File: src/rtl/tetris_cmd_scheduler_if.sv
// tetris_cmd_scheduler_if: user command strobe plus engine cmd/ready handshake.
interface tetris_cmd_scheduler_if;
  logic       usr_valid;
  logic [2:0] usr_cmd;
  logic       ready;
  logic       cmd_valid;
  logic [2:0] cmd;
  modport master (output usr_valid, usr_cmd, ready, input cmd_valid, cmd);
  modport slave  (input usr_valid, usr_cmd, ready, output cmd_valid, cmd);
endinterface

File: src/rtl/tetris_cmd_scheduler.sv
// tetris_cmd_scheduler: queues user commands, generates level-scaled gravity DOWNs, issues one cmd per handshake.
// Optional macro CMD_DEDUP_EN: discard a push equal to the FIFO tail entry (DOWN exempt).
module tetris_cmd_scheduler #(
  parameter int FIFO_DEPTH  = 4,
  parameter int TW          = 25,
  parameter int BASE_PERIOD = 25_000_000,
  parameter int STEP        = 2_000_000,
  parameter int MIN_PERIOD  = 2_500_000
) (
  input  logic                        clk,
  input  logic                        reset_n,
  tetris_cmd_scheduler_if.slave       bus,
  input  logic [3:0]                  i_level,
  input  logic                        i_pause,
  input  logic                        i_game_over,
  output logic                        o_ovf,
  output logic [$clog2(FIFO_DEPTH):0] o_fifo_cnt
);
  localparam int AW = $clog2(FIFO_DEPTH);
  localparam logic [TW-1:0] BASE_T = TW'(BASE_PERIOD);
  localparam logic [TW-1:0] STEP_T = TW'(STEP);
  localparam logic [TW-1:0] MIN_T  = TW'(MIN_PERIOD);
  localparam logic [TW-1:0] P0     = BASE_T < MIN_T ? MIN_T : BASE_T;
  localparam logic [2:0]    DOWN   = 3'd4;
  typedef enum logic [1:0] {IDLE, ISSUE, WAIT} state_t;
  state_t        r_state;
  logic [TW-1:0] r_timer, r_period;
  logic          r_grav, r_ovf, r_cmd_valid;
  logic [2:0]    r_cmd;
  logic [2:0]    r_mem [FIFO_DEPTH];
  logic [AW-1:0] r_wr, r_rd;
  logic [AW:0]   r_cnt;
  logic [TW-1:0] w_dec, w_sub, w_period;
  logic          w_expire, w_go, w_pop, w_req, w_full, w_dup, w_push;
  assign w_dec    = TW'(i_level) * STEP_T;
  assign w_sub    = w_dec >= BASE_T ? '0 : BASE_T - w_dec;
  assign w_period = w_sub < MIN_T ? MIN_T : w_sub;
  assign w_expire = !i_pause && !i_game_over && r_timer == r_period - 1'b1;
  assign w_go     = r_state == IDLE && !i_pause && !i_game_over && (r_grav || r_cnt != '0);
  assign w_pop    = w_go && !r_grav;
  assign w_req    = bus.usr_valid && bus.usr_cmd != 3'd0 && bus.usr_cmd != 3'd7 && !i_game_over;
  assign w_full   = r_cnt == (AW+1)'(FIFO_DEPTH);
`ifdef CMD_DEDUP_EN
  // An entry popped this cycle no longer counts as the tail.
  assign w_dup    = bus.usr_cmd != DOWN && r_cnt > {{AW{1'b0}}, w_pop} && bus.usr_cmd == r_mem[r_wr - 1'b1];
`else
  assign w_dup    = 1'b0;
`endif
  assign w_push   = w_req && !w_dup && (!w_full || w_pop);
  assign o_ovf         = r_ovf;
  assign o_fifo_cnt    = r_cnt;
  assign bus.cmd_valid = r_cmd_valid;
  assign bus.cmd       = r_cmd;
  always_ff @(posedge clk or negedge reset_n)
    if (!reset_n) begin
      r_timer  <= '0;
      r_period <= P0;
      r_grav   <= 1'b0;
    end else if (i_game_over) begin
      r_timer <= '0;
      r_grav  <= 1'b0;
    end else begin
      r_grav <= w_expire || (r_grav && !w_go);
      if (!i_pause) r_timer <= w_expire ? '0 : r_timer + 1'b1;
      if (w_expire) r_period <= w_period;
    end
  always_ff @(posedge clk)
    if (w_push) r_mem[r_wr] <= bus.usr_cmd;
  always_ff @(posedge clk or negedge reset_n)
    if (!reset_n) begin
      r_wr  <= '0;
      r_rd  <= '0;
      r_cnt <= '0;
      r_ovf <= 1'b0;
    end else if (i_game_over) begin
      r_wr  <= '0;
      r_rd  <= '0;
      r_cnt <= '0;
    end else begin
      if (w_push) r_wr <= r_wr + 1'b1;
      if (w_pop) r_rd <= r_rd + 1'b1;
      r_cnt <= r_cnt + (AW+1)'(w_push) - (AW+1)'(w_pop);
      if (w_req && !w_dup && w_full && !w_pop) r_ovf <= 1'b1;
    end
  always_ff @(posedge clk or negedge reset_n)
    if (!reset_n) begin
      r_state     <= IDLE;
      r_cmd_valid <= 1'b0;
      r_cmd       <= '0;
    end else
      case (r_state)
        IDLE: if (w_go) begin
          r_state     <= ISSUE;
          r_cmd_valid <= 1'b1;
          r_cmd       <= r_grav ? DOWN : r_mem[r_rd];
        end
        ISSUE: if (i_game_over || bus.ready) begin
          r_state     <= i_game_over ? IDLE : WAIT;
          r_cmd_valid <= 1'b0;
        end
        WAIT: if (!bus.ready) r_state <= IDLE;
        default: r_state <= IDLE;
      endcase
endmodule
File: src/flat_wrapper.sv
// flat-port wrapper written by rule: the top's interface ports become plain ports
module tetris_cmd_scheduler_flat 
#(
  parameter int FIFO_DEPTH  = 4,
  parameter int TW          = 25,
  parameter int BASE_PERIOD = 25_000_000,
  parameter int STEP        = 2_000_000,
  parameter int MIN_PERIOD  = 2_500_000
)
  (clk, reset_n, i_level, i_pause, i_game_over, o_ovf, o_fifo_cnt, bus_usr_valid, bus_usr_cmd, bus_ready, bus_cmd_valid, bus_cmd);
  tetris_cmd_scheduler_if bus_i ();
  input  logic clk;
  input  logic reset_n;
  input  logic [3:0] i_level;
  input  logic i_pause;
  input  logic i_game_over;
  output logic o_ovf;
  output logic [$clog2(FIFO_DEPTH):0] o_fifo_cnt;
  input wire logic [$bits(bus_i.usr_valid)-1:0] bus_usr_valid;
  input wire logic [$bits(bus_i.usr_cmd)-1:0] bus_usr_cmd;
  input wire logic [$bits(bus_i.ready)-1:0] bus_ready;
  output wire logic [$bits(bus_i.cmd_valid)-1:0] bus_cmd_valid;
  output wire logic [$bits(bus_i.cmd)-1:0] bus_cmd;
  assign bus_i.usr_valid = bus_usr_valid;
  assign bus_i.usr_cmd = bus_usr_cmd;
  assign bus_i.ready = bus_ready;
  assign bus_cmd_valid = bus_i.cmd_valid;
  assign bus_cmd = bus_i.cmd;
  tetris_cmd_scheduler #(.FIFO_DEPTH(FIFO_DEPTH), .TW(TW), .BASE_PERIOD(BASE_PERIOD), .STEP(STEP), .MIN_PERIOD(MIN_PERIOD)) u_core (.clk(clk), .reset_n(reset_n), .bus(bus_i), .i_level(i_level), .i_pause(i_pause), .i_game_over(i_game_over), .o_ovf(o_ovf), .o_fifo_cnt(o_fifo_cnt));
endmodule
File: config.mk
export PLATFORM = asap7
export DESIGN_NAME = tetris_cmd_scheduler_flat
export DESIGN_NICKNAME = d
export VERILOG_FILES = /design/src/rtl/tetris_cmd_scheduler_if.sv /design/src/rtl/tetris_cmd_scheduler.sv /design/src/flat_wrapper.sv
export SDC_FILE = /design/constraint.sdc
export NUM_CORES = 1
export LEC_CHECK = 0
export BUFFER_PORTS_ARGS = -buffer_cell BUFx4_ASAP7_75t_R
export CAP_MARGIN = 20
export CORE_MARGIN = 2.5
export CORE_UTILIZATION = 31
export CORNER = WC
export DETAILED_ROUTE_END_ITERATION = 8
export SYNTH_ARGS = -nofsm -noshare
export SYNTH_HDL_FRONTEND = slang
export SYNTH_SLANG_ARGS = --single-unit
File: constraint.sdc
# times in ps, capacitances in fF
create_clock -name clk -period 680 [get_ports clk]
set_clock_uncertainty 20 [all_clocks]
set_input_delay 136 -clock clk [delete_from_list [all_inputs] [get_ports clk]]
set_output_delay 136 -clock clk [all_outputs]
set_load 10 [all_outputs]
==> reports/metrics.csv, run 1 <==
metric,value,unit
# rows,56,
actual slew at the worst max-slew pin,237.1,ps
Core Area,231.1,sq um
drt first pass iters,3,
post-synthesis simple-gate area fraction,0.2750,
Initial Util,0.3164,
GP Congestion,0.5876,
Routed WL,1459,um
Overflow after GRT,0,
number of global-route vias before repair,4938,
CTS Root Cell,BUFx4,
Synth Warn #,1,
startpoint types,register,
CTS Sinks,71,
largest family of logic cells by synthesized area,simple AND/OR/NAND/NOR gates,
setup repair bufs after CTS,0,
WL M2,589,um
DIE AREA,414.4,sq um
area grow syn2layout,11.23,%
Lkg Pwr,920.4,nW
CTS tree,built,
total track usage,0.04312,
largest cells by area after synthesis,"DFFASRHQNx1 31%, AO21x1 5.9%, DFFHQNx1 4.8%",
CTS resizes,0,
# port buffers,20,
# IOs,21,
Syn Area/Cell,0.1305,sq um
crit path DAT,697,ps
Synth Register Bits,71,
H-tree depth,3,
pre-CTS setup slack,28.21,ps
cell count after synthesis,560,
vias per inst,6.965,
M3 wire len,728,um
CP max FO,6,
fin crit period,650.3,ps
final slew viol count,0,
Netlist cell types,37,
Worst R2R Setup Slack,30,ps
"Cell Area, Synth",73.10,sq um
Routed Antenna Nets,0,
worst slew margin relative to its limit,0.2589,
asr flop ratio synth,0.8310,
Crit Path Class,register to register,
Tcrit/Tclk final,0.9563,
dominant cell type by area after synthesis,DFFASRHQNx1,
final setup violation count,0,
Fmax,1.538,GHz
PnR worst setup slack,29.73,ps
wire length per cell,1.943,um
first-pass GRT wire length,2375,um
ys flop type,DFFASRHQNx1,
Post-DP HPWL,1093,um
Ant. Diodes,0,
Max Cap Viol,0,
Post-synth top cells,"59 x DFFASRHQNx1, 53 x INVx1, 49 x AO21x1",
DR WL M4,93,um
Fin. Hold Viols,0,
Synth top area share,0.3059,
drt first-iter violations,188,
Worst Path Required,726,ps
RSZ-0062 raised after global routing,false,
Clock transition at path regs,36,ps
status,completed,
top routing layer used,M5,
largest net degree at the start of global routing,60,
Fill cells,1113,
share of cells above drive strength 1,0.2567,
Die W,20.36,um
compound-cell area share of the yosys netlist,0.2184,
TNS Setup,0,ps
clk buf depth,2,
CTS Buf Count,9,
xor-xnor portion of the synthesized cell area,0.06801,
pwr/cell area,3039,nW/um^2
Hold Path Class,primary input to register,
VDD IR max,1.479,mV
most common cell in the netlist,DFFASRHQNx1,
DRC viols,0,
worst-skew pair later-pin latency,94,ps
hold_buf cts,0,
via count,5231,
Final #Nets,649,
chip height,20.36,um
post-synthesis adder-cell area fraction,0.007379,
CP Capture Type,register,
"Seq/Total Area, Yosys",0.3538,
-- where the power goes --
group / switching (mW) / leakage, nW / internal (mW) / total, mW
logic: 0.0471 / 728 / 0.0404 / 0.0883
clock network: 0.0363 / 23.8 / 0.0239 / 0.0602
registers: 0.00929 / 169 / 0.0892 / 0.0986
-- final cells by class --
cell class,instances,area [sq um],share of cell area
clock buffer,10,1.035,0.01273
clock inverter,6,0.4666,0.005738
inverter,53,2.318,0.02851
multi-input combinational,391,41.58,0.5114
sequential,71,25.86,0.3181
tap,112,3.266,0.04016
tie,59,2.581,0.03174
timing repair buffer,49,4.199,0.05164
-- routing by layer --
metal	global-route usage	up-vias
M1	-	2024
M2	0.1003	2954
M3	0.08545	225
M4	0.008086	28
M5	0.01582	0
M6	0	0
M7	0	-
-- logic make-up (layout without fill, tap and decap cells) --
group	after synthesis	after routing
buf+inv	97	118
fa+ha+maj	3	3
xor+xnor	31	31
compound gates	143	143
simple gates	214	214
other cells	1	59
flops	71	71
-- sequential cells by signal (all words and copies together) (netlist names), 2 cells and up --
name and cells:
u_core.r_timer 25, u_core.r_wr 2, u_core.r_state 2, u_core.bus.cmd 3
u_core.r_period 19, u_core.r_rd 2, u_core.o_fifo_cnt 3, u_core.r_mem 12
-- final timing paths --
check | endpoint | startpoint | cells after the start
max in group asynchronous | u_core.r_period[24]$_DFFE_PN1P_ | reset_n | 1
max | u_core.r_timer[22]$_DFFE_PN0P_ | u_core.r_timer[2]$_DFFE_PN0P_ | 8
max reg2reg | u_core.r_timer[22]$_DFFE_PN0P_ | u_core.r_timer[2]$_DFFE_PN0P_ | 8
min | u_core.r_state[1]$_DFFE_PN0P_ | bus_ready | 2
min reg2reg | u_core.bus.cmd[0]$_DFFE_PN0P_ | u_core.bus.cmd[0]$_DFFE_PN0P_ | 1
min in group asynchronous | u_core.r_timer[14]$_DFFE_PN0P_ | reset_n | 1
-- critical path, cell delays in order (launching register included) --
cell	delay [ps]
DFFASRHQNx1	117
OR5x1	89
OR5x1	87
OR4x1	70
BUFx2	48
OR4x1	69
OR4x1	66
AOI22x1	24
AO21x1	31
-- layout by cell type (no fill, tap or decap), types with 2 or more instances in the layout --
cell type / Yosys / routed
INVx5: 0 / 2
AOI21x1: 15 / 15
AO22x1: 2 / 2
AO211x2: 2 / 2
DFFASRHQNx1: 59 / 59
AND2x2: 20 / 20
OAI22x1: 3 / 3
BUFx2: 38 / 26
AOI22x1: 18 / 18
OR2x2: 11 / 11
FAx1: 2 / 2
AOI211x1: 3 / 3
OA21x2: 26 / 26
OR4x1: 20 / 20
BUFx3: 6 / 3
NOR2x1: 34 / 34
XOR2x2: 12 / 12
XNOR2x2: 19 / 19
NAND2x1: 38 / 38
BUFx4: 0 / 29
INVx3: 0 / 3
NOR3x1: 5 / 5
OA211x2: 6 / 6
TIEHIx1: 1 / 59
AND3x1: 31 / 31
OAI21x1: 15 / 15
OR5x1: 12 / 12
INVx1: 53 / 54
AND4x1: 9 / 9
AND5x1: 4 / 4
AO21x1: 49 / 49
OR3x1: 28 / 28
DFFHQNx1: 12 / 12
-- through the flow --
step	std cells	area [sq um]	hold WS [ps]	power (mW)	util
floorplan	618	75.64	57.72	0.1731	-
CTS	751	81.31	51.32	0.2492	0.3519
global placement	735	79.81	61.78	0.1883	0.3454
detailed placement	735	79.81	63.43	0.1896	0.3454
finish	751	81.31	55.39	0.2471	0.3519
global route	751	81.31	46.52	0.2572	0.3519
Power figures use the tool's default switching activity.
==> run 2, diff against run 1 <==
CORE_ASPECT_RATIO = 2   (was not set)
SLEW_MARGIN = 20   (was not set)
clock period = 640 ps   (was 680 ps; I/O delays follow)
==> run 2 against run 1 <==
Compared with the run above: clock-buffer cell count unchanged; via count shrank 0.23%; first-iteration DRC count shrank 48%; die area is 2.2% higher; final cell count up 6.9%; critical path depth stayed put; sequential cell count is the same; final area grew 3.5%; critical path type unchanged; largest power group unchanged.
==> reports/metrics.csv, run 2 (synthesis gave the netlist of run 1 again) <==
metric,value,unit,change
CP cell instances,"OR5x1, OR5x1, BUFx2, OR3x1, OR3x1, OR5x1, AOI22x1, AO21x1",,
vias per inst,6.499,,-6.7%
Die W,15.86,um,-22%
number of global-route vias before repair,5084,,+3.0%
Initial Util,0.3173,,+0.0009614
drt first pass iters,4,,+1
CTS resizes,0,,unchanged
CTS Sinks,71,,unchanged
PnR worst setup slack,23.49,ps,-6.234 ps
Lkg Pwr,954.7,nW,+3.7%
crit-path max cell delay,103,ps,-14 ps
placed cell area,81.82,sq um,+2.5%
biggest regs,"u_core.r_timer (25), u_core.r_period (19), u_core.r_mem (12)",,
Placed Cells,787,,+7.1%
# IOs,21,,unchanged
DIE AREA,423.7,sq um,+2.2%
Routed Antenna Nets,0,,unchanged
Fill cells,1118,,+0.45%
Clock transition at path regs,24,ps,-12 ps
FF-to-FF path depth,8,,unchanged
Biggest register,u_core.r_timer,,
CTS Buf Count,9,,unchanged
most frequent cells in the layout,"59 x DFFASRHQNx1, 59 x TIEHIx1, 53 x INVx1, 49 x AO21x1, 38 x NAND2x1",,
TNS Setup,0,ps,unchanged
Routed WL,1552,um,+6.4%
wire length per cell,1.933,um,-0.51%
Fin. Hold Viols,0,,unchanged
via count,5219,,-0.23%
share of cells above drive strength 1,0.2651,,+0.008465
pre-CTS setup slack,10.43,ps,-17.78 ps
area grow syn2layout,15.08,%,
Reg-to-Reg Start,u_core.r_timer[3]$_DFFE_PN0P_,,
Non-Filler Instances,803,,+6.9%
largest net degree at the start of global routing,45,,-25%
worst slew margin relative to its limit,0.2830,,+0.02403
status,completed,,
final setup violation count,0,,unchanged
max reg flops,25,,unchanged
fin crit period,616.5,ps,-33.77 ps
Fmax,1.622,GHz,+5.5%
Crit Path Class,register to register,,
Worst path most repeated cell,OR5x1,,
GP Congestion,0.5721,,-2.6%
Post-DP HPWL,1196,um,+9.4%
Final #Nets,655,,+0.92%
CP Capture Type,register,,
CTS tree,built,,
pwr/cell area,3417,nW/um^2,+12%
Ant. Diodes,0,,unchanged
clk buf depth,2,,unchanged
drt first-iter violations,98,,-48%
crit path DAT,644,ps,-53 ps
worst-skew pair later-pin latency,78,ps,-16 ps
chip height,26.72,um,+31%
CTS Root Cell,BUFx8,,
Worst Path Required,667,ps,-59 ps
CP max FO,5,,-1
hold_buf cts,0,,unchanged
total track usage,0.04446,,+0.001341
Tcrit/Tclk final,0.9633,,+0.007008
setup repair bufs after CTS,0,,unchanged
final slew viol count,0,,unchanged
slowest cell on the critical path,DFFASRHQNx1,,
Overflow after GRT,0,,unchanged
H-tree depth,3,,unchanged
"Core Util, Final",0.3652,,+0.01328
multi-input logic area,41.67,sq um,+0.21%
critical path launch point,u_core.r_timer[3]$_DFFE_PN0P_,,
Seq. cell area,25.86,sq um,unchanged
first-pass GRT wire length,2478,um,+4.3%
Hold Path Class,primary input to async pin,,
actual slew at the worst max-slew pin,229.5,ps,-7.689 ps
startpoint types,register,,
# port buffers,20,,unchanged
Max Cap Viol,0,,unchanged
RSZ-0062 raised after global routing,false,,
# rows,79,,+41%
VDD IR max,2.587,mV,+75%
Core Area,230.4,sq um,-0.30%
Post-Layout Inst Area,84.13,sq um,+3.5%
DRC viols,0,,unchanged
run 2: cell count changes in the layout (fill, tap and decap cells not counted), moves of 2 or more:
cell	change
BUFx2	+3
BUFx4	-9
BUFx6f	+2
BUFx8	+10
run 2: worst max-delay path, delay by kind of cell, from the launching register on:
kind,cells,cell delay (ps)
DFF,1,103
and+or+nand+nor,5,363
buffers and inverters,1,45
AOI/OAI and AO/OA,2,54
run 2: path summary, 6_finish.rpt:
kind	slack [ps]	end
setup / recovery	23	u_core.r_timer[18]$_DFFE_PN0P_
hold / removal	62	u_core.r_timer[7]$_DFFE_PN0P_
setup reg to reg	23	u_core.r_timer[18]$_DFFE_PN0P_
hold reg to reg	63	u_core.bus.cmd[1]$_DFFE_PN0P_
max in group asynchronous	388	u_core.bus.cmd[0]$_DFFE_PN0P_
min in group clk	63	u_core.bus.cmd[1]$_DFFE_PN0P_
run 2: per-layer routing:
| metal | part of all wire | GRT usage | wire [um] | vias up |
|---|---|---|---|---|
| M7 | 0 | 0 | 0 | - |
| M6 | 0 | 0 | 0 | 0 |
| M5 | 0.028 | 0.01389 | 43 | 0 |
| M4 | 0.056 | 0.01122 | 87 | 27 |
| M3 | 0.60 | 0.1091 | 931 | 214 |
| M2 | 0.32 | 0.07721 | 490 | 2942 |
| M1 | - | - | - | 2036 |
run 2: area by class of cell:
type | count | area share
clock buffers | 10 | 0.02080
clock inverters | 6 | 0.006412
inverters | 53 | 0.02756
multi-input cells | 391 | 0.4953
flip-flops and latches | 71 | 0.3075
well taps | 158 | 0.05477
tie cells | 59 | 0.03068
repair buffers | 55 | 0.05702
run 2: through the flow:
stage                     power, mW  hold slack, ps
final                        0.2875           62.34
after global routing         0.2981           62.58
after CTS                    0.2895           62.46
after detailed placement     0.2026           62.55
after global placement       0.2014           61.82
after floorplan              0.1843           57.72
run 2: where the power goes:
part	switching (mW)	total, mW	internal [mW]	leakage, nW
clock network	0.0419	0.0873	0.0454	41.8
registers	0.00960	0.105	0.0952	169
logic	0.0511	0.0952	0.0434	744
==> run 3, diff against run 2 <==
PLACE_DENSITY = 0.56   (was not set)
SETUP_SLACK_MARGIN = 30.0   (was not set)
==> run 3 against run 2 <==
Compared with the run above: final cell count grew 2.2%; register-to-register slack gained 9 ps; combinational power is essentially flat; sequential cell count is the same; maximum frequency grew 1.5%; critical path type unchanged; largest power group is now clock; highest routed layer unchanged.
==> reports/metrics.csv, run 3 (synthesis gave the netlist of run 1 again) <==
metric,value,unit,change
status,completed,,
RSZ-0062 raised after global routing,true,,
Clock transition at path regs,24,ps,about the same
CP endpoint,u_core.r_timer[22]$_DFFE_PN0P_,,
Max Cap Viol,0,,unchanged
Reg-to-Reg Start,u_core.r_timer[10]$_DFFE_PN0P_,,
drt first pass iters,4,,unchanged
CP max FO,3,,-2
# port buffers,20,,unchanged
Initial Util,0.3173,,unchanged
startpoint types,register,,
Routed Antenna Nets,0,,unchanged
final setup violation count,0,,unchanged
total track usage,0.04573,,+0.001270
first-pass GRT wire length,2505,um,+1.1%
most frequent cells in the layout,"59 x DFFASRHQNx1, 59 x TIEHIx1, 53 x INVx1, 49 x AO21x1, 46 x BUFx2",,
area grow syn2layout,18.71,%,
crit path DAT,635,ps,-8 ps
Crit Path Class,register to register,,
WL M2,507,um,+3.5%
pwr/cell area,3775,nW/um^2,+10%
worst slew margin relative to its limit,0.2887,,+0.005698
critical path launch point,u_core.r_timer[10]$_DFFE_PN0P_,,
Fmax,1.647,GHz,+1.5%
Fin. Hold Viols,0,,unchanged
worst-skew pair later-pin latency,78,ps,about the same
share of cells above drive strength 1,0.2866,,+0.02146
largest net degree at the start of global routing,45,,unchanged
final slew viol count,0,,unchanged
Post-DP HPWL,1226,um,+2.5%
Overflow after GRT,0,,unchanged
CTS Root Cell,BUFx8,,
slowest cell on the critical path,DFFASRHQNx1,,
VDD IR max,2.495,mV,-3.6%
fin crit period,607.2,ps,-9.265 ps
CP cell instances,"OR4x1, OR5x1, OR4x1, BUFx3, OR4x1, OR4x1, AOI22x1, AO21x1",,
DRC viols,0,,unchanged
CP Capture Type,register,,
Worst path most repeated cell,OR4x1,,
Die W,15.86,um,unchanged
WP depth,8,,unchanged
chip height,26.72,um,unchanged
Fill cells,1142,,+2.1%
Placed Cells,793,,+0.76%
vias per inst,6.436,,-0.97%
Power Total,327.6,uW,+14%
CTS Sinks,71,,unchanged
worst r2r dst,u_core.r_timer[22]$_DFFE_PN0P_,,
Seq. cell area,25.86,sq um,unchanged
drt first-iter violations,138,,+41%
biggest regs,"u_core.r_timer (25), u_core.r_period (19), u_core.r_mem (12)",,
clk buf depth,2,,unchanged
number of global-route vias before repair,4986,,-1.9%
Core Area,230.4,sq um,unchanged
"Largest delay share family, worst path",simple AND/OR/NAND/NOR gates,,
GP Congestion,0.5408,,-5.5%
M3 wire len,963,um,+3.4%
CTS tree,built,,
DIE AREA,423.7,sq um,unchanged
Ant. Diodes,0,,unchanged
crit-path max cell delay,95,ps,-8 ps
Worst Path Required,668,ps,about the same
Tcrit/Tclk final,0.9488,,-0.01448
via count,5284,,+1.2%
Final #Nets,673,,+2.7%
Worst R2R Setup Slack,33,ps,+9 ps
wire length per cell,1.933,um,about the same
# IOs,21,,unchanged
max reg flops,25,,unchanged
CTS Buf Count,9,,unchanged
Lkg Pwr,1021,nW,+6.9%
Hold Path Class,primary input to async pin,,
# rows,79,,unchanged
Routed WL,1587,um,+2.3%
Biggest register,u_core.r_timer,,
actual slew at the worst max-slew pin,227.6,ps,-1.823 ps
FF-to-FF path depth,8,,unchanged
Non-Filler Instances,821,,+2.2%
CP Buf/Inv Count,1,,unchanged
H-tree depth,3,,unchanged
DR WL M4,80,um,-8.0%
multi-input logic area,41.68,sq um,about the same
-- run 3: cell count changes in the layout (fill, tap and decap cells not counted), sizes merged --
cell  delta
BUF     +22
INV      -4
-- run 3: report_power, final --
group          switching (mW)  internal [mW]
Combinational          0.0509         0.0437
Sequential            0.00956         0.0952
Clock                  0.0422         0.0850
Total                   0.103          0.224
-- run 3: timing repair --
| action | 4_1_cts | 5_1_grt |
|---|---|---|
| endpoints found under the setup margin | 9 | 15 |
| gates resized for setup | 1 | 5 |
| setup buffers | 6 | 6 |
| hold buffers | 0 | 0 |
| pin swaps | 5 | 4 |
-- run 3: cell type report --
type	instances	area share
clock inverter	2	0.002520
clock buffer	14	0.03763
inverter	53	0.02671
tie	59	0.02974
tap	158	0.05309
sequential	71	0.2981
timing repair buffer	73	0.07191
multi-input combinational	391	0.4803
-- run 3: worst min path at each step --
stage                                  start                             end  slack, ps  cells after the start
floorplan           u_core.o_ovf$_DFFE_PN0P_        u_core.o_ovf$_DFFE_PN0P_         58                      1
global placement    u_core.o_ovf$_DFFE_PN0P_        u_core.o_ovf$_DFFE_PN0P_         62                      1
detailed placement  u_core.o_ovf$_DFFE_PN0P_        u_core.o_ovf$_DFFE_PN0P_         64                      1
CTS                                  reset_n  u_core.r_timer[19]$_DFFE_PN0P_         58                      1
global route                         reset_n  u_core.r_timer[22]$_DFFE_PN0P_         56                      1
finish                               reset_n  u_core.r_timer[22]$_DFFE_PN0P_         55                      1
-- run 3: through the flow --
step / utilization / area [sq um] / TNS, ps / hold slack (ps) / setup slack (ps)
2_1_floorplan: - / 76.01 / -42.73 / 57.72 / -23.83
3_3_place_gp: 0.3570 / 82.23 / 0 / 61.71 / 14.22
3_5_place_dp: 0.3570 / 82.23 / 0 / 63.60 / 9.261
4_1_cts: 0.3742 / 86.20 / 0 / 58.02 / 24.57
5_1_grt: 0.3767 / 86.78 / 0 / 56.34 / 23.26
6_report: 0.3767 / 86.78 / 0 / 55.49 / 32.76
-- run 3: metal layers --
layer  part of all wire  global-route usage  up-vias
M1                    -                   -     2072
M2                 0.32             0.07883     2991
M3                 0.61              0.1145      194
M4                0.050             0.01085       27
M5                0.022             0.01249        0
M6                    0                   0        0
M7                    0                   0        -
